==> src/rtl/graph_plot_if.sv <==
// graph_plot_if: start/complete control, point-slot read port and pixel handshake
// between the graph generator, the plot controller and the framebuffer writer.
interface graph_plot_if #(parameter int IDX_W = 6);
    logic             start;
    logic             graph_complete;
    logic [IDX_W-1:0] pt_idx;
    logic [31:0]      pt_x;
    logic [31:0]      pt_y;
    logic             px_valid;
    logic             px_ready;
    logic [9:0]       px_x;
    logic [8:0]       px_y;
    logic             busy;
    logic             done;
    logic [IDX_W:0]   clip_cnt;
    modport master (
        output start, graph_complete, pt_x, pt_y, px_ready,
        input  pt_idx, px_valid, px_x, px_y, busy, done, clip_cnt
    );
    modport slave (
        input  start, graph_complete, pt_x, pt_y, px_ready,
        output pt_idx, px_valid, px_x, px_y, busy, done, clip_cnt
    );
endinterface

==> src/rtl/graph_plot_ctrl.sv <==
// graph_plot_ctrl: walks the point slots, maps each point to screen coordinates,
// clips off-screen points and emits the rest on a valid/ready pixel handshake.
module graph_plot_ctrl #(
    parameter int N_PTS   = 64,
    parameter int IDX_W   = 6,
    parameter int SCR_W   = 640,
    parameter int SCR_H   = 480,
    parameter int X_SHIFT = 0,
    parameter int Y_SHIFT = 0,
    parameter int X_OFF   = 320,
    parameter int Y_OFF   = 240
) (
    input logic           clk,
    input logic           rst,
    graph_plot_if.slave   bus
);
    typedef enum logic [2:0] {IDLE, WAIT_CPL, FETCH, LATCH, EMIT, FIN} state_t;
    localparam logic signed [32:0] XO = 33'(X_OFF);
    localparam logic signed [32:0] YO = 33'(Y_OFF);
    localparam logic signed [32:0] SW = 33'(SCR_W);
    localparam logic signed [32:0] SH = 33'(SCR_H);
    state_t             state, state_nx;
    logic [IDX_W-1:0]   idx;
    logic [IDX_W:0]     clip_cnt;
    logic               px_valid;
    logic [9:0]         px_x;
    logic [8:0]         px_y;
    logic signed [32:0] sx, sy;
    logic               on_scr, last, hs;
    // Sign-extend to 33 bits so the offset can never wrap.
    assign sx     = ($signed({bus.pt_x[31], bus.pt_x}) >>> X_SHIFT) + XO;
    assign sy     = YO - ($signed({bus.pt_y[31], bus.pt_y}) >>> Y_SHIFT);
    assign on_scr = !sx[32] && sx < SW && !sy[32] && sy < SH;
    assign last   = idx == IDX_W'(N_PTS - 1);
    assign hs     = px_valid & bus.px_ready;
    always_comb begin
        state_nx = state;
        case (state)
            IDLE:     state_nx = bus.start ? WAIT_CPL : IDLE;
            WAIT_CPL: state_nx = bus.graph_complete ? FETCH : WAIT_CPL;
            FETCH:    state_nx = LATCH;
            LATCH:    state_nx = on_scr ? EMIT : (last ? FIN : FETCH);
            EMIT:     state_nx = hs ? (last ? FIN : FETCH) : EMIT;
            FIN:      state_nx = IDLE;
            default:  state_nx = IDLE;
        endcase
    end
    always_ff @(posedge clk or posedge rst)
        if (rst) state <= IDLE;
        else     state <= state_nx;
    // Index wraps to 0 after the last slot since N_PTS is a power of two.
    always_ff @(posedge clk or posedge rst) begin
        if (rst) begin
            idx      <= '0;
            clip_cnt <= '0;
            px_valid <= 1'b0;
            px_x     <= '0;
            px_y     <= '0;
        end else begin
            if (state == IDLE && bus.start) begin
                idx      <= '0;
                clip_cnt <= '0;
            end
            if (state == LATCH && on_scr) begin
                px_x     <= sx[9:0];
                px_y     <= sy[8:0];
                px_valid <= 1'b1;
            end
            if (state == LATCH && !on_scr) begin
                clip_cnt <= clip_cnt + 1'b1;
                idx      <= idx + 1'b1;
            end
            if (state == EMIT && hs) begin
                px_valid <= 1'b0;
                idx      <= idx + 1'b1;
            end
        end
    end
    assign bus.pt_idx   = idx;
    assign bus.px_valid = px_valid;
    assign bus.px_x     = px_x;
    assign bus.px_y     = px_y;
    assign bus.clip_cnt = clip_cnt;
    assign bus.busy     = state != IDLE;
    assign bus.done     = state == FIN;
endmodule

==> src/flat_wrapper.sv <==
// flat-port wrapper written by rule: the top's interface ports become plain ports
module graph_plot_ctrl_flat 
#(
    parameter int N_PTS   = 64,
    parameter int IDX_W   = 6,
    parameter int SCR_W   = 640,
    parameter int SCR_H   = 480,
    parameter int X_SHIFT = 0,
    parameter int Y_SHIFT = 0,
    parameter int X_OFF   = 320,
    parameter int Y_OFF   = 240
)
  (clk, rst, bus_start, bus_graph_complete, bus_pt_x, bus_pt_y, bus_px_ready, bus_pt_idx, bus_px_valid, bus_px_x, bus_px_y, bus_busy, bus_done, bus_clip_cnt);
  graph_plot_if #(.IDX_W(IDX_W)) bus_i ();
  input logic clk;
  input logic rst;
  input wire logic [$bits(bus_i.start)-1:0] bus_start;
  input wire logic [$bits(bus_i.graph_complete)-1:0] bus_graph_complete;
  input wire logic [$bits(bus_i.pt_x)-1:0] bus_pt_x;
  input wire logic [$bits(bus_i.pt_y)-1:0] bus_pt_y;
  input wire logic [$bits(bus_i.px_ready)-1:0] bus_px_ready;
  output wire logic [$bits(bus_i.pt_idx)-1:0] bus_pt_idx;
  output wire logic [$bits(bus_i.px_valid)-1:0] bus_px_valid;
  output wire logic [$bits(bus_i.px_x)-1:0] bus_px_x;
  output wire logic [$bits(bus_i.px_y)-1:0] bus_px_y;
  output wire logic [$bits(bus_i.busy)-1:0] bus_busy;
  output wire logic [$bits(bus_i.done)-1:0] bus_done;
  output wire logic [$bits(bus_i.clip_cnt)-1:0] bus_clip_cnt;
  assign bus_i.start = bus_start;
  assign bus_i.graph_complete = bus_graph_complete;
  assign bus_i.pt_x = bus_pt_x;
  assign bus_i.pt_y = bus_pt_y;
  assign bus_i.px_ready = bus_px_ready;
  assign bus_pt_idx = bus_i.pt_idx;
  assign bus_px_valid = bus_i.px_valid;
  assign bus_px_x = bus_i.px_x;
  assign bus_px_y = bus_i.px_y;
  assign bus_busy = bus_i.busy;
  assign bus_done = bus_i.done;
  assign bus_clip_cnt = bus_i.clip_cnt;
  graph_plot_ctrl #(.N_PTS(N_PTS), .IDX_W(IDX_W), .SCR_W(SCR_W), .SCR_H(SCR_H), .X_SHIFT(X_SHIFT), .Y_SHIFT(Y_SHIFT), .X_OFF(X_OFF), .Y_OFF(Y_OFF)) u_core (.clk(clk), .rst(rst), .bus(bus_i));
endmodule
==> config.mk <==
export PLATFORM = ihp-sg13g2
export DESIGN_NAME = graph_plot_ctrl_flat
export DESIGN_NICKNAME = d
export VERILOG_FILES = /design/src/rtl/graph_plot_if.sv /design/src/rtl/graph_plot_ctrl.sv /design/src/flat_wrapper.sv
export SDC_FILE = /design/constraint.sdc
export NUM_CORES = 1
export LEC_CHECK = 0
export ABC_AREA = 1
export BUFFER_PORTS_ARGS = -buffer_cell sg13g2_buf_2
export CAP_MARGIN = 20
export CORE_ASPECT_RATIO = 1.25
export CORE_MARGIN = 17
export CORE_UTILIZATION = 51
export CTS_BUF_LIST = sg13g2_buf_2 sg13g2_buf_4 sg13g2_buf_8
export CTS_CLUSTER_SIZE = 7
export DETAILED_ROUTE_END_ITERATION = 8
export PLACE_DENSITY = 0.85
export SYNTH_ARGS = -nofsm -noshare
export SYNTH_HDL_FRONTEND = slang
export SYNTH_SLANG_ARGS = --single-unit
==> constraint.sdc <==
create_clock -name clk -period 2.2 [get_ports clk]
set_clock_uncertainty 0.1 [all_clocks]
set_input_delay 0.22 -clock clk [delete_from_list [all_inputs] [get_ports clk]]
set_output_delay 0.22 -clock clk [all_outputs]
set_load 0.01 [all_outputs]
==> ihp-sg13g2_excerpts/config.mk <==
# Some lines of ihp-sg13g2/config.mk
# A value set with ?= is a default, which the design's own settings replace.
export DONT_USE_CELLS += \
sg13g2_lgcp_1 \
sg13g2_sighold \
sg13g2_slgcp_1 \
sg13g2_dfrbp_2
export CORE_MARGIN ?= 17.5
export PLACE_DENSITY ?= 0.65
export MIN_ROUTING_LAYER    ?= Metal2
export MAX_ROUTING_LAYER    ?= Metal5
==> ihp-sg13g2_excerpts/tech.lef <==
# Some lines of ihp-sg13g2/lef/sg13g2_tech.lef
LAYER Metal2
  TYPE ROUTING ;
  DIRECTION VERTICAL ;
  PITCH 0.48 ;
  WIDTH 0.20 ;
END Metal2
LAYER Metal3
  TYPE ROUTING ;
  DIRECTION HORIZONTAL ;
  PITCH 0.42 ;
  WIDTH 0.20 ;
END Metal3
LAYER Metal4
  TYPE ROUTING ;
  DIRECTION VERTICAL ;
  PITCH 0.48 ;
  WIDTH 0.20 ;
END Metal4
LAYER Metal5
  TYPE ROUTING ;
  DIRECTION HORIZONTAL ;
  PITCH 0.42 ;
  WIDTH 0.20 ;
END Metal5
# Some lines of ihp-sg13g2/lef/sg13g2_stdcell.lef
SITE CoreSite
  CLASS CORE ;
  SIZE 0.48 BY 3.78 ;
END CoreSite
==> ihp-sg13g2_excerpts/setRC.tcl <==
# Some lines of ihp-sg13g2/setRC.tcl
# kohm/um and pF/um, for estimates until the routed wires are extracted.
set_layer_rc -layer Metal2 -resistance 2.53519E-03 -capacitance 1.69121E-04
set_layer_rc -layer Metal3 -resistance 1.54329E-03 -capacitance 1.82832E-04
set_layer_rc -layer Metal4 -resistance 6.31424E-04 -capacitance 1.66454E-04
set_layer_rc -layer Metal5 -resistance 6.84051E-04 -capacitance 8.57431E-05
set_wire_rc -signal -resistance 2.07259E-03 -capacitance 1.73072E-04
set_wire_rc -clock -resistance 2.48603E-03 -capacitance 1.44812E-04
==> ihp-sg13g2_excerpts/cells.lib <==
/* Excerpt of the cell library that the flow read, with its values unchanged. It holds, for a
   selection of cell families, the type with the most total area after synthesis of run 1. Some
   cells of the worst setup path after synthesis of run 1 are included. Some of that path's arcs
   have their delay table, with only the index points near the path's slews and loads. Further
   tables are examples, with their first few index points only. Everything else is left out. */
/* ihp-sg13g2/lib/sg13g2_stdcell_typ_1p20V_25C.lib */
library (sg13g2_stdcell_typ_1p20V_25C) {
  delay_model : table_lookup;
  capacitive_load_unit (1,pf);
  leakage_power_unit : "1pW";
  time_unit : "1ns";
  voltage_unit : "1V";
  input_threshold_pct_fall : 50;
  input_threshold_pct_rise : 50;
  nom_temperature : 25;
  nom_voltage : 1.2;
  output_threshold_pct_fall : 50;
  output_threshold_pct_rise : 50;
  slew_lower_threshold_pct_fall : 20;
  slew_lower_threshold_pct_rise : 20;
  slew_upper_threshold_pct_fall : 80;
  slew_upper_threshold_pct_rise : 80;
  operating_conditions (sg13g2_stdcell_typ_1p20V_25C) {
    process : 1;
    temperature : 25;
    voltage : 1.2;
  }
  lu_table_template (TIMING_DELAY_7x7ds1) {
    variable_1 : input_net_transition;
    variable_2 : total_output_net_capacitance;
  }
  power_lut_template (passive_POWER_7x1ds1) {
    variable_1 : input_transition_time;
  }
  cell (sg13g2_buf_8) {
    area : 23.5872;
    pin (X) {
      direction : "output";
      function : "A";
      max_capacitance : 2.4;
      timing () {
        related_pin : "A";
        timing_sense : positive_unate;
        timing_type : combinational;
        cell_fall (TIMING_DELAY_7x7ds1) {
          index_1 ("0.0186, 0.0966, 0.174");
          index_2 ("0.001, 0.1872");
          values ( \
            "0.0630408, 0.128584", \
            "0.100198, 0.166951", \
            "0.124937, 0.193854" \
          );
        }
      }
    }
    pin (A) {
      direction : "input";
      capacitance : 0.00856578;
      rise_capacitance : 0.00870885;
      fall_capacitance : 0.00842272;
    }
  }
  cell (sg13g2_dfrbpq_1) {
    area : 48.9888;
    cell_leakage_power : 510.516;
    pin (Q) {
      direction : "output";
      function : "IQ";
      max_capacitance : 0.3;
    }
    pin (CLK) {
      direction : "input";
      capacitance : 0.00276968;
      rise_capacitance : 0.00296935;
      fall_capacitance : 0.00253673;
      internal_power () {
        rise_power (passive_POWER_7x1ds1) {
          index_1 ("0.0186, 0.0966");
          values ( \
            "0.0110468, 0.0106605" \
          );
        }
      }
    }
    pin (D) {
      direction : "input";
      capacitance : 0.00141962;
      rise_capacitance : 0.00140953;
      fall_capacitance : 0.00142972;
    }
    pin (RESET_B) {
      direction : "input";
      capacitance : 0.00508666;
      rise_capacitance : 0.00509659;
      fall_capacitance : 0.00507838;
    }
    ff (IQ,IQN) {
      clear : "RESET_B'";
      clocked_on : "CLK";
      next_state : "D";
    }
  }
  cell (sg13g2_inv_1) {
    area : 5.4432;
    cell_leakage_power : 63.0032;
    pin (Y) {
      direction : "output";
      function : "!(A)";
      max_capacitance : 0.3;
    }
    pin (A) {
      direction : "input";
      capacitance : 0.00286745;
      rise_capacitance : 0.0029192;
      fall_capacitance : 0.00281571;
    }
  }
  cell (sg13g2_mux2_1) {
    area : 18.144;
    cell_leakage_power : 246.339;
    pin (X) {
      direction : "output";
      function : "(!S*A0)+(S*A1)";
      max_capacitance : 0.3;
    }
    pin (A0) {
      direction : "input";
      capacitance : 0.00278055;
      rise_capacitance : 0.00282301;
      fall_capacitance : 0.00273808;
    }
    pin (A1) {
      direction : "input";
      capacitance : 0.00288461;
      rise_capacitance : 0.0029269;
      fall_capacitance : 0.00284232;
    }
    pin (S) {
      direction : "input";
      capacitance : 0.00505031;
      rise_capacitance : 0.00509659;
      fall_capacitance : 0.00500403;
    }
  }
  cell (sg13g2_nand2_1) {
    area : 7.2576;
    cell_leakage_power : 81.2456;
    pin (Y) {
      direction : "output";
      function : "!(A*B)";
      max_capacitance : 0.3;
      timing () {
        related_pin : "B";
        timing_sense : negative_unate;
        timing_type : combinational;
        cell_fall (TIMING_DELAY_7x7ds1) {
          index_1 ("0.0186, 0.0966");
          index_2 ("0.001, 0.0234");
          values ( \
            "0.0350609, 0.128175", \
            "0.0596944, 0.16506" \
          );
        }
      }
    }
    pin (A) {
      direction : "input";
      capacitance : 0.00288593;
      rise_capacitance : 0.00292764;
      fall_capacitance : 0.00284422;
    }
    pin (B) {
      direction : "input";
      capacitance : 0.00297812;
      rise_capacitance : 0.00309603;
      fall_capacitance : 0.0028602;
    }
  }
  cell (sg13g2_nor2_2) {
    area : 10.8864;
    pin (Y) {
      direction : "output";
      function : "!(A+B)";
      max_capacitance : 0.3;
      timing () {
        related_pin : "A";
        timing_sense : negative_unate;
        timing_type : combinational;
        cell_rise (TIMING_DELAY_7x7ds1) {
          index_1 ("0.0186, 0.0966, 0.174");
          index_2 ("0.001, 0.0234");
          values ( \
            "0.0393946, 0.106203", \
            "0.0627281, 0.136898", \
            "0.0745904, 0.16073" \
          );
        }
      }
    }
    pin (A) {
      direction : "input";
      capacitance : 0.00580332;
      rise_capacitance : 0.0057576;
      fall_capacitance : 0.00584904;
    }
    pin (B) {
      direction : "input";
      capacitance : 0.00560432;
      rise_capacitance : 0.00575112;
      fall_capacitance : 0.00545751;
    }
  }
  cell (sg13g2_o21ai_1) {
    area : 9.072;
    pin (Y) {
      direction : "output";
      function : "!((A1+A2)*B1)";
      max_capacitance : 0.3;
      timing () {
        related_pin : "A1";
        timing_sense : negative_unate;
        timing_type : combinational;
        cell_rise (TIMING_DELAY_7x7ds1) {
          index_1 ("0.0186, 0.0966");
          index_2 ("0.001, 0.0234");
          values ( \
            "0.0668415, 0.223627", \
            "0.0953483, 0.256032" \
          );
        }
      }
    }
    pin (A1) {
      direction : "input";
      capacitance : 0.00337155;
      rise_capacitance : 0.00346418;
      fall_capacitance : 0.00327892;
    }
    pin (A2) {
      direction : "input";
      capacitance : 0.0033406;
      rise_capacitance : 0.00352754;
      fall_capacitance : 0.00315366;
    }
    pin (B1) {
      direction : "input";
      capacitance : 0.00320963;
      rise_capacitance : 0.00329962;
      fall_capacitance : 0.00311964;
    }
  }
  cell (sg13g2_xnor2_1) {
    area : 14.5152;
    cell_leakage_power : 194.767;
    pin (Y) {
      direction : "output";
      function : "!(A^B)";
      max_capacitance : 0.3;
    }
    pin (A) {
      direction : "input";
      capacitance : 0.00562179;
      rise_capacitance : 0.00565498;
      fall_capacitance : 0.0055886;
    }
    pin (B) {
      direction : "input";
      capacitance : 0.00508831;
      rise_capacitance : 0.00510961;
      fall_capacitance : 0.00506701;
    }
  }
}
The excerpt's cells in the synthesized netlist of run 1
{ "synth_cells_by_type": {"columns": ["cell", "count", "area_um2"], "rows": [
  ["dfrbpq_1", 36, 1763.6],
  ["nand2_1", 78, 566.1],
  ["mux2_1", 11, 199.6],
  ["xnor2_1", 13, 188.7],
  ["inv_1", 32, 174.2],
  ["o21ai_1", 14, 127.0],
  ["nor2_2", 4, 43.5],
  ["buf_8", 1, 23.6],
  ["other types (17)", 108, 1039.6],
  ["all cells", 297, 4125.9]
]} }

Slew, load and delay along the worst setup path after synthesis of run 1
No wires, ideal clock.
{ "synth_path_start": {"path_kind": "input to register", "input_arrival_ns": 0.2200} }
{ "synth_arcs": {"columns": ["cell", "pins", "edges", "in_slew_ns", "fanout", "load_cap_pF", "arc_delay_ns"], "rows": [
  ["nor2_2", "A to Y", "fall to rise", 0.0000, 3, 0.0107, 0.0621],
  ["nand3_1", "A to Y", "rise to fall", 0.0598, 5, 0.0166, 0.1567],
  ["nand3_1", "A to Y", "fall to rise", 0.1606, 2, 0.0059, 0.0813],
  ["nor2_1", "B to Y", "rise to fall", 0.0649, 2, 0.0083, 0.0564],
  ["nand2_2", "A to Y", "fall to rise", 0.0414, 4, 0.0117, 0.0429],
  ["nand4_1", "A to Y", "rise to fall", 0.0377, 3, 0.0134, 0.1635],
  ["nor2_2", "B to Y", "fall to rise", 0.1815, 3, 0.0088, 0.0978],
  ["nand3_1", "A to Y", "rise to fall", 0.0810, 3, 0.0088, 0.1146],
  ["nand2_1", "B to Y", "fall to rise", 0.1051, 1, 0.0031, 0.0616],
  ["nand2_1", "B to Y", "rise to fall", 0.0433, 1, 0.0058, 0.0639],
  ["nor2_2", "A to Y", "fall to rise", 0.0478, 3, 0.0088, 0.0724],
  ["nand3_1", "A to Y", "rise to fall", 0.0632, 2, 0.0061, 0.0912],
  ["buf_4", "A to X", "fall to fall", 0.0841, 10, 0.0535, 0.1307],
  ["buf_8", "A to X", "fall to fall", 0.0559, 10, 0.0314, 0.0916],
  ["o21ai_1", "A1 to Y", "fall to rise", 0.0285, 1, 0.0014, 0.0733]
]} }
{ "synth_path_end": {"arrival_time_ns": 1.5800, "required_time_ns": 1.9719, "slack_ns": 0.3919} }

==> results of run 1 <==
[synth_stat cells (4+ instances only)]
cell type  count  area share (%)
a21oi_1       13             2.9
mux2_1        11             4.8
nand4_1       12             3.2
nor2_1        15             2.6
nor4_1         6             1.6
nand2b_1       8             1.8
nand2_1       78              14
xor2_1         5             1.8
nor2_2         4             1.1
o21ai_1       14             3.1
nor3_1        11             2.4
nor2b_1        6             1.3
dfrbpq_1      36              43
inv_1         32             4.2
xnor2_1       13             4.6
nand3_1       20             4.4
[report_power, final]
| part | internal (µW) | switching, µW | total, µW |
|---|---|---|---|
| sequential | 1000 | 52.1 | 1050 |
| clock | 155 | 143 | 298 |
| combinational | 177 | 226 | 403 |
[metrics by stage]
step / hold WS (ns) / setup WS, ns / total power (µW) / cells / utilization (%)
after CTS: 0.0533 / 0.259 / 1760 / 422 / 66.7
after detailed placement: 0.181 / 0.0274 / 1470 / 409 / 64.8
after global placement: 0.180 / 0.134 / 1440 / 409 / 64.8
after floorplan: 0.191 / 0.392 / 1290 / 297 / -
final: 0.0623 / 0.289 / 1760 / 424 / 67.0
after global routing: 0.0515 / 0.0551 / 1840 / 424 / 67.0
[repair_timing]
| item | 4_1_cts | 5_1_grt |
|---|---|---|
| hold endpoints to repair | 0 | 0 |
| gates resized for setup | 0 | 1 |
| setup buffers | 0 | 2 |
| endpoints found under the setup margin | 0 | 17 |
[state kept, by name, summed over array words and instances, names as in the netlist]
name / flops
u_core.bus.px_valid: 1
u_core.state: 3
u_core.bus.clip_cnt: 7
u_core.bus.pt_idx: 6
u_core.bus.px_x: 10
u_core.bus.px_y: 9
[how the worst max path moves through the flow]
stage                     start                          endpoint  cells after the start
global route        bus_pt_x[6]  u_core.bus.pt_idx[2]$_DFFE_PP0P_                     17
CTS                 bus_pt_x[6]    u_core.bus.px_x[5]$_DFFE_PP0P_                     15
detailed placement  bus_pt_x[6]    u_core.bus.px_x[5]$_DFFE_PP0P_                     15
floorplan           bus_pt_y[1]    u_core.bus.px_y[4]$_DFFE_PP0P_                     15
global placement    bus_pt_y[1]    u_core.bus.px_x[5]$_DFFE_PP0P_                     15
finish              bus_pt_y[0]    u_core.bus.px_x[3]$_DFFE_PP0P_                     15
[cell type report]
cell class | count | area (µm²) | share of cell area [%]
multi-input combinational | 224 | 2130 | 40.4
inverter | 32 | 174 | 3.30
clock inverter | 4 | 21.8 | 0.413
clock buffer | 9 | 131 | 2.48
sequential | 36 | 1760 | 33.4
timing repair buffer | 119 | 1060 | 20.0
[worst max-delay path: stages]
cell and delay (ns):
buf_2 0.08, nor2_2 0.07, nand3_1 0.11, nand3_1 0.08
nor2_1 0.06, nand2_2 0.05, nand4_1 0.19, nor2_2 0.12
nand3_1 0.14, nor2_1 0.09, nor2_1 0.05, nor2_2 0.08
nand3_1 0.22, buf_1 0.19, mux2_1 0.16
[layer usage]
metal   up-vias  share of wire [%]  wire length (µm)
Metal1     1263                  -                 -
Metal2     1002                 58              5190
Metal5        -                  0                 0
Metal4        0                1.3               119
Metal3       36                 41              3680
[kinds of logic after synthesis]
family,count (synthesis),synth area share [%]
xor+xnor,18,6.33
simple gates,166,33.8
buf+inv,37,5.76
mux,11,4.84
flops,36,42.7
compound gates,29,6.51
==> impl_results.md, run 1 <==
- Syn_area_per_cell: 13.9 µm²
- Worst-path fanout max: 7
- Die H: 135 µm
- Max-fanout violation count: 0
- Number of global-route vias before repair: 2289
- Die ar.: 15400 µm²
- Crit path arrival time: 1.91 ns
- R2r setup slk: 0.89 ns
- TAP cells: 0
- CTS Sinks: 36
- Vias post-DR: 2301
- Final-report hold violation count: 0
- RR Startpoint: u_core.state[1]$_DFF_PP0_
- Ant diodes: 0
- Max Cap Viol: 0
- Hold_sp: bus_pt_x[6]
- Highest-count cells in the layout ignoring fill and taps: buf_2 (106), nand2_1 (78), inv_1 (36), dfrbpq_1 (36), nand3_1 (20)
- Drt drc: 0
- Post-Route WL: 8.98 mm
- CP endpoint kind: flip-flop
- 1st-pass router iterations: 4
- Root Buffer: buf_4
- Row cnt: 26
- Grt peak-use layer: Metal2
- Final Setup Violations: 0
- Synth cell types: 25
- Post-CTS Hold Fix Bufs: 0
- CTS tree: built
- Placer Congestion: 0.563
- Global Route Metal2 Usage: 21.8%
- Post-DP Area: 5100 µm²
- ANT nets after route: 0
- Vias per cell: 5.43
- Ys Warns: 1
- Setup_tns: 0 ns
- Total Nets Final: 491
- Initial Util: 52.4%
- Critical path startpoint category: input pin
- Core area: 7880 µm²
- GR Layer Usage Metal4: 0%
- First-iteration detailed-routing DRC count: 128
- RSZ-0062 raised after global routing: no
- Initial antenna violation count: 0
- Post-Syn Nets: 366
- Hold depth: 2
- Worst EP required: 2.20 ns
- WL/cell: 21.2 µm
- Peak VDD IR: 1.33 mV
- Synthesis-to-finish area growth: 27.9%
- Largest net degree at the start of global routing: 9
- Yosys reg bits: 36
- Synth Cell Area: 4130 µm²
- Setup CP Type: input pin to flip-flop
- Leakage: 0.189 µW
- Commonest register cell after synthesis: dfrbpq_1
- Share of cells above drive strength 1: 28.8%
- Metal3 usage: 11.6%
- Die extent in x: 114 µm
- GRT overflow: 0
- First-pass GRT wire length: 13.9 mm
- Worst-Margin Slew: 0.240 ns
- # fillers: 425
- Hold WC Path Type: input pin to flip-flop
- Critical R2R Capture: u_core.bus.px_x[3]$_DFFE_PP0P_
- CTS buffer count: 9
- GR Util All Layers: 8.07%
- Tmin final: 1.91 ns
- Clock transition at path regs: 0.04 ns
- Post-Synthesis Cells: 297
- Worst Hold End: u_core.bus.px_x[6]$_DFFE_PP0P_
- Seq/Total Area, Yosys: 42.7%
- H-tree levels: 3
- Post-DP HPWL: 7.69 mm
- Count of input and output buffers: 103
- Final instance area: 5280 µm²
- Relative max-transition margin: 90.4%
- Count of pins over their slew limit: 0
- Worst-Skew Late Latency: 0.22 ns
- Most common cell after layout, fill and taps aside: buf_2
- P per Cell Area: 333 nW/µm²
- Fmax: 0.523 GHz
- Tcrit/Tclk final: 86.8%
- Num ports: 104
- Worst R2R Path Depth: 5
- Outcome: completed
- Clk buf depth: 2
Note: power is estimated with default switching activity, not from simulation.
==> run 2: changes to the inputs <==
==> constraint.sdc (replaced) <==
create_clock -name clk -period 2.2 [get_ports clk]
set_clock_uncertainty 0.1 [all_clocks]
set_input_delay 0.11 -clock clk [delete_from_list [all_inputs] [get_ports clk]]
set_output_delay 0.11 -clock clk [all_outputs]
set_load 0.01 [all_outputs]
==> impl_results.md, run 2 (synthesized netlist as in run 1, its figures left out) <==
- Outcome: completed
- Final Setup Violations: 0
- Max-fanout violation count: 0
- Die ar.: 15400 µm²
- Ant diodes: 0
- Highest-count cells in the layout ignoring fill and taps: buf_2 (107), nand2_1 (76), inv_1 (36), dfrbpq_1 (36), nand3_1 (20)
- CP top delay family: simple AND/OR/NAND/NOR gates
- Hold_sp: bus_graph_complete
- Worst-path fanout max: 7
- Peak VDD IR: 2.01 mV
- Power, Total: 1780 µW
- Vias per cell: 5.40
- Hold depth: 3
- TAP cells: 0
- Fmax: 0.485 GHz
- Worst R2R Path Depth: 5
- Largest net degree at the start of global routing: 9
- Post-DP HPWL: 7.72 mm
- Most common cell after layout, fill and taps aside: buf_2
- Die H: 135 µm
- Top reg by flops: u_core.bus.px_x
- Worst EP required: 2.21 ns
- Cells after DPL: 408
- First-pass GRT wire length: 14.8 mm
- Root Buffer: buf_4
- CTS buffer count: 9
- CTS tree: built
- Number of global-route vias before repair: 2401
- Top Registers: u_core.bus.px_x x10, u_core.bus.px_y x9, u_core.bus.clip_cnt x7
- Cells along the critical path: dlygate4sd3_1 -> buf_2 -> nor2_2 -> nand3_1 -> nand3_1 -> nor2_1 -> nand2_2 -> nand4_1 -> buf_2 -> buf_1 -> xnor2_1 -> nor2_1 -> nand3_1 -> nor2_2 -> nand3_1 -> buf_1 -> mux2_1
- RR Startpoint: u_core.state[1]$_DFF_PP0_
- Crit path arrival time: 2.07 ns
- Slowest CP cell: dlygate4sd3_1
- Clk buf depth: 2
- Post-Route WL: 9.40 mm
- Share of cells above drive strength 1: 28.8%
- WL/cell: 21.8 µm
- 1st-pass router iterations: 4
- Most used cell, CP: nand3_1
- Clock transition at path regs: 0.04 ns
- Setup CP Type: input pin to flip-flop
- Synthesis-to-finish area growth: 31.0%
- Critical path startpoint category: input pin
- Core area: 7880 µm²
- Hold WC Path Type: input pin to flip-flop
- GR Util All Layers: 8.57%
- Vias post-DR: 2328
- Drt drc: 0
- Placer Congestion: 0.558
- First-iteration detailed-routing DRC count: 112
- Final Instance Count excl. Fillers: 431
- Max FFs per register: 10
- Final-report hold violation count: 0
- Count of input and output buffers: 103
- Relative max-transition margin: 89.5%
- Tcrit/Tclk final: 93.7%
- Crit path largest cell delay: 0.36 ns
- Total Nets Final: 498
- Tmin final: 2.06 ns
- Worst-Margin Slew: 0.262 ns
- CTS Sinks: 36
- Fin util: 68.6%
- Leakage: 0.187 µW
- Row cnt: 26
- Worst-Skew Late Latency: 0.22 ns
- P per Cell Area: 329 nW/µm²
- Num ports: 104
- H-tree levels: 3
- Max Cap Viol: 0
- Worst Hold End: u_core.state[1]$_DFF_PP0_
- RSZ-0062 raised after global routing: yes
- Initial antenna violation count: 0
- Critical R2R Capture: u_core.bus.px_x[9]$_DFFE_PP0P_
- Die extent in x: 114 µm
- Count of pins over their slew limit: 0
- CP endpoint kind: flip-flop
- Initial Util: 52.4%
- R2r setup slk: 0.90 ns
- GRT overflow: 0
- ANT nets after route: 0
- CP bufs+invs: 5
## run 2: cell types whose count changed in the layout (fill, tap and decap cells not counted), sizes merged
cell,delta
dlygate4sd3,+8
buf,-1
## run 2: worst max-delay path by stage
| stage | start | to | slack [ns] | depth (start not counted) |
|---|---|---|---|---|
| finish | bus_pt_y[0] | u_core.bus.px_x[9]$_DFFE_PP0P_ | 0.14 | 17 |
| global route | bus_pt_y[0] | u_core.bus.px_y[3]$_DFFE_PP0P_ | -0.02 | 18 |
| CTS | bus_pt_y[0] | u_core.bus.px_y[3]$_DFFE_PP0P_ | 0.03 | 17 |
| detailed placement | bus_pt_x[6] | u_core.bus.px_y[3]$_DFFE_PP0P_ | 0.12 | 15 |
| global placement | bus_pt_x[11] | u_core.bus.px_x[0]$_DFFE_PP0P_ | 0.20 | 14 |
| floorplan | bus_pt_y[1] | u_core.bus.px_y[4]$_DFFE_PP0P_ | 0.50 | 15 |
## run 2: per-stage QoR
| step | setup WS [ns] | hold slack, ns | cell area (µm²) | setup TNS (ns) |
|---|---|---|---|---|
| 3_3_place_gp | 0.202 | 0.171 | 5090 | 0 |
| 4_1_cts | 0.0328 | 0.0109 | 5370 | 0 |
| 5_1_grt | -0.0152 | 0.00915 | 5400 | -0.0216 |
| 2_1_floorplan | 0.502 | 0.0912 | 4130 | 0 |
| 6_report | 0.139 | 0.0130 | 5400 | 0 |
| 3_5_place_dp | 0.117 | 0.180 | 5090 | 0 |
## run 2: power breakdown
| part | internal (µW) | switching, µW |
|---|---|---|
| combinational | 189 | 230 |
| sequential | 1000 | 52.5 |
| clock | 155 | 150 |
## run 2: routing by layer
layer	vias up	track usage (%)	wire length (µm)
Metal1	1275	-	-
Metal2	1021	23.0	5460
Metal4	0	0	108
Metal3	32	12.4	3840
Metal5	-	0	0
## run 2: layout make-up
| cell class | instances | area (µm²) |
|---|---|---|
| multi-input cells | 224 | 2130 |
| clock buffers | 9 | 131 |
| flip-flops and latches | 36 | 1760 |
| clock inverters | 4 | 21.8 |
| repair buffers | 126 | 1180 |
| inverters | 32 | 174 |
| fillers | 396 | 2470 |
## run 2: what timing repair did
item / 4_1_cts / 5_1_grt
setup endpoints to repair: 0 / 31
endpoints found under the hold margin: 8 / 0
hold buffers: 8 / 0
setup buffers: 0 / 3
resized for setup: 0 / 5
## run 2: tightest hold or removal path, cell delays in order
cell	delay (ns)
buf_2	0.06
a21oi_1	0.06
nand2_1	0.04
==> run 3: changes to the inputs <==
--- a/config.mk
+++ b/config.mk
@@ -6,7 +6,7 @@
 export NUM_CORES = 1
 export LEC_CHECK = 0
 export ABC_AREA = 1
-export BUFFER_PORTS_ARGS = -buffer_cell sg13g2_buf_2
+export BUFFER_PORTS_ARGS = -buffer_cell sg13g2_buf_4
 export CAP_MARGIN = 20
 export CORE_ASPECT_RATIO = 1.25
 export CORE_MARGIN = 17
@@ -14,6 +14,7 @@
 export CTS_BUF_LIST = sg13g2_buf_2 sg13g2_buf_4 sg13g2_buf_8
 export CTS_CLUSTER_SIZE = 7
 export DETAILED_ROUTE_END_ITERATION = 8
+export GPL_TIMING_DRIVEN = 0
 export PLACE_DENSITY = 0.85
 export SYNTH_ARGS = -nofsm -noshare
 export SYNTH_HDL_FRONTEND = slang
==> impl_results.md, run 3 (synthesized netlist as in run 1, its figures left out) <==
- Global Route Metal2 Usage: 25.7%
- Top Registers: u_core.bus.px_x x10, u_core.bus.px_y x9, u_core.bus.clip_cnt x7
- P per Cell Area: 306 nW/µm²
- Number of global-route vias before repair: 2378
- Critical path startpoint category: input pin
- # fillers: 350
- Worst-Skew Late Latency: 0.22 ns
- Tcrit/Tclk final: 92.1%
- Root Buffer: buf_4
- Core area: 7880 µm²
- Die ar.: 15400 µm²
- Setup_tns: 0 ns
- Die H: 135 µm
- Initial antenna violation count: 0
- GRT overflow: 0
- Top reg by flops: u_core.bus.px_x
- Clock transition at path regs: 0.04 ns
- Switching power: 451 µW
- Die extent in x: 114 µm
- Vias per cell: 5.39
- Flip-flop and latch area: 1760 µm²
- Share of cells above drive strength 1: 28.8%
- Clk buf depth: 2
- Synthesis-to-finish area growth: 47.0%
- Final-report hold violation count: 0
- RSZ-0062 raised after global routing: no
- R2r setup slk: 0.73 ns
- Placer Congestion: 0.553
- Area of the multi-input gates: 2130 µm²
- Final Setup Violations: 0
- Row cnt: 26
- Seq pwr share: 56.9%
- Grt peak-use layer: Metal2
- Relative max-transition margin: 90.1%
- Max-fanout violation count: 0
- Final Instance Count excl. Fillers: 438
- CTS tree: built
- Ant diodes: 0
- Sw Share: 24.3%
- Largest net degree at the start of global routing: 9
- CP endpoint kind: flip-flop
- Tmin final: 2.03 ns
- Count of pins over their slew limit: 0
- Outcome: completed
- Cells after DPL: 411
- Max FFs per register: 10
- Power share of the clock group: 16.9%
- Peak VDD IR: 4.39 mV
- Num ports: 104
- Power, Total: 1860 µW
- GR Util All Layers: 9.46%
- Pint: 1400 µW
- Post-Route WL: 10.3 mm
- Drt drc: 0
- Max Cap Viol: 0
- Setup CP Type: input pin to flip-flop
- Worst setup margin: 0.174 ns
- Worst EP required: 2.19 ns
- 1st-pass router iterations: 5
- Fmax: 0.494 GHz
- Initial Util: 52.4%
- GR Layer Usage Metal4: 0%
- First-pass GRT wire length: 15.8 mm
- Vias post-DR: 2359
- Crit path arrival time: 2.01 ns
- WL/cell: 23.4 µm
- Worst-path fanout max: 8
- Worst-Margin Slew: 0.249 ns
- Metal3 usage: 13.5%
- Leakage: 0.163 µW
- ANT nets after route: 0
- Dpl ws: -0.254 ns
- CTS buffer count: 9
- Total Nets Final: 505
- H-tree levels: 3
- Hold WC Path Type: input pin to flip-flop
- Highest-count cells in the layout ignoring fill and taps: buf_4 (114), nand2_1 (78), inv_1 (36), dfrbpq_1 (36), nand3_1 (20)
- Power share of the combinational group: 26.2%
- Post-DP HPWL: 8.15 mm
- Most common cell after layout, fill and taps aside: buf_4
- Fin util: 77.0%
- Count of input and output buffers: 103
- CTS Sinks: 36
- TAP cells: 0
- First-iteration detailed-routing DRC count: 112
-- run 3: worst max-delay path: stages --
cell and delay, ns:
buf_4 0.06, nor2_2 0.08, nand3_1 0.18, nand3_1 0.09
nor2_1 0.07, nand2_2 0.05, nand4_1 0.11, buf_4 0.12
nor2_2 0.07, nand3_1 0.13, nand2_1 0.07, nand2_1 0.07
nor2_2 0.08, nand3_1 0.12, buf_4 0.12, buf_2 0.14
buf_8 0.11, buf_2 0.12, o21ai_1 0.12
-- run 3: final timing paths --
| check | from | endpoint | cells after the start |
|---|---|---|---|
| min in group asynchronous | rst | u_core.bus.pt_idx[1]$_DFFE_PP0P_ | 3 |
| worst min-delay path | bus_pt_x[8] | u_core.bus.px_x[8]$_DFFE_PP0P_ | 3 |
| worst min register to register | u_core.bus.px_y[3]$_DFFE_PP0P_ | u_core.bus.px_y[3]$_DFFE_PP0P_ | 2 |
| max in group asynchronous | rst | u_core.bus.px_x[9]$_DFFE_PP0P_ | 5 |
| worst max register to register | u_core.state[1]$_DFF_PP0_ | u_core.bus.px_y[4]$_DFFE_PP0P_ | 8 |
| worst max-delay path | bus_pt_y[1] | u_core.bus.px_y[4]$_DFFE_PP0P_ | 19 |
-- run 3: final cells by class --
| cell class | count | share of cell area [%] |
|---|---|---|
| plain buffers | 5 | 1.05 |
| flip-flops and latches | 36 | 29.1 |
| multi-input cells | 224 | 35.2 |
| clock inverters | 4 | 0.359 |
| clock buffers | 9 | 2.15 |
| repair buffers | 128 | 29.3 |
| inverters | 32 | 2.87 |
-- run 3: power by group through the flow --
stage	Combinational (µW)	Sequential (µW)	Clock (µW)
after global routing	538	1060	348
final	487	1060	313
after floorplan	228	1070	0
after global placement	438	1060	0
after CTS	482	1060	313
after detailed placement	464	1070	0
-- run 3: timing repair --
item | 4_1_cts | 5_1_grt
pin swaps | 0 | 2
hold endpoints to repair | 10 | 1
gates resized for setup | 0 | 3
setup buffers | 1 | 3
endpoints found under the setup margin | 2 | 8
cloned | 0 | 0
hold buffers | 9 | 1
-- run 3: stage by stage --
step	instance area (µm²)	hold WS, ns
CTS	6010	0.00276
floorplan	4130	0.0912
finish	6060	0.0374
global placement	5620	0.175
detailed placement	5700	0.182
global route	6060	0.0231
-- run 3: layer usage --
metal   part of all wire (%)  routed length, µm
Metal3                    40               4060
Metal2                    58               5940
Metal4                   2.5                261
Metal5                0.0097                  1
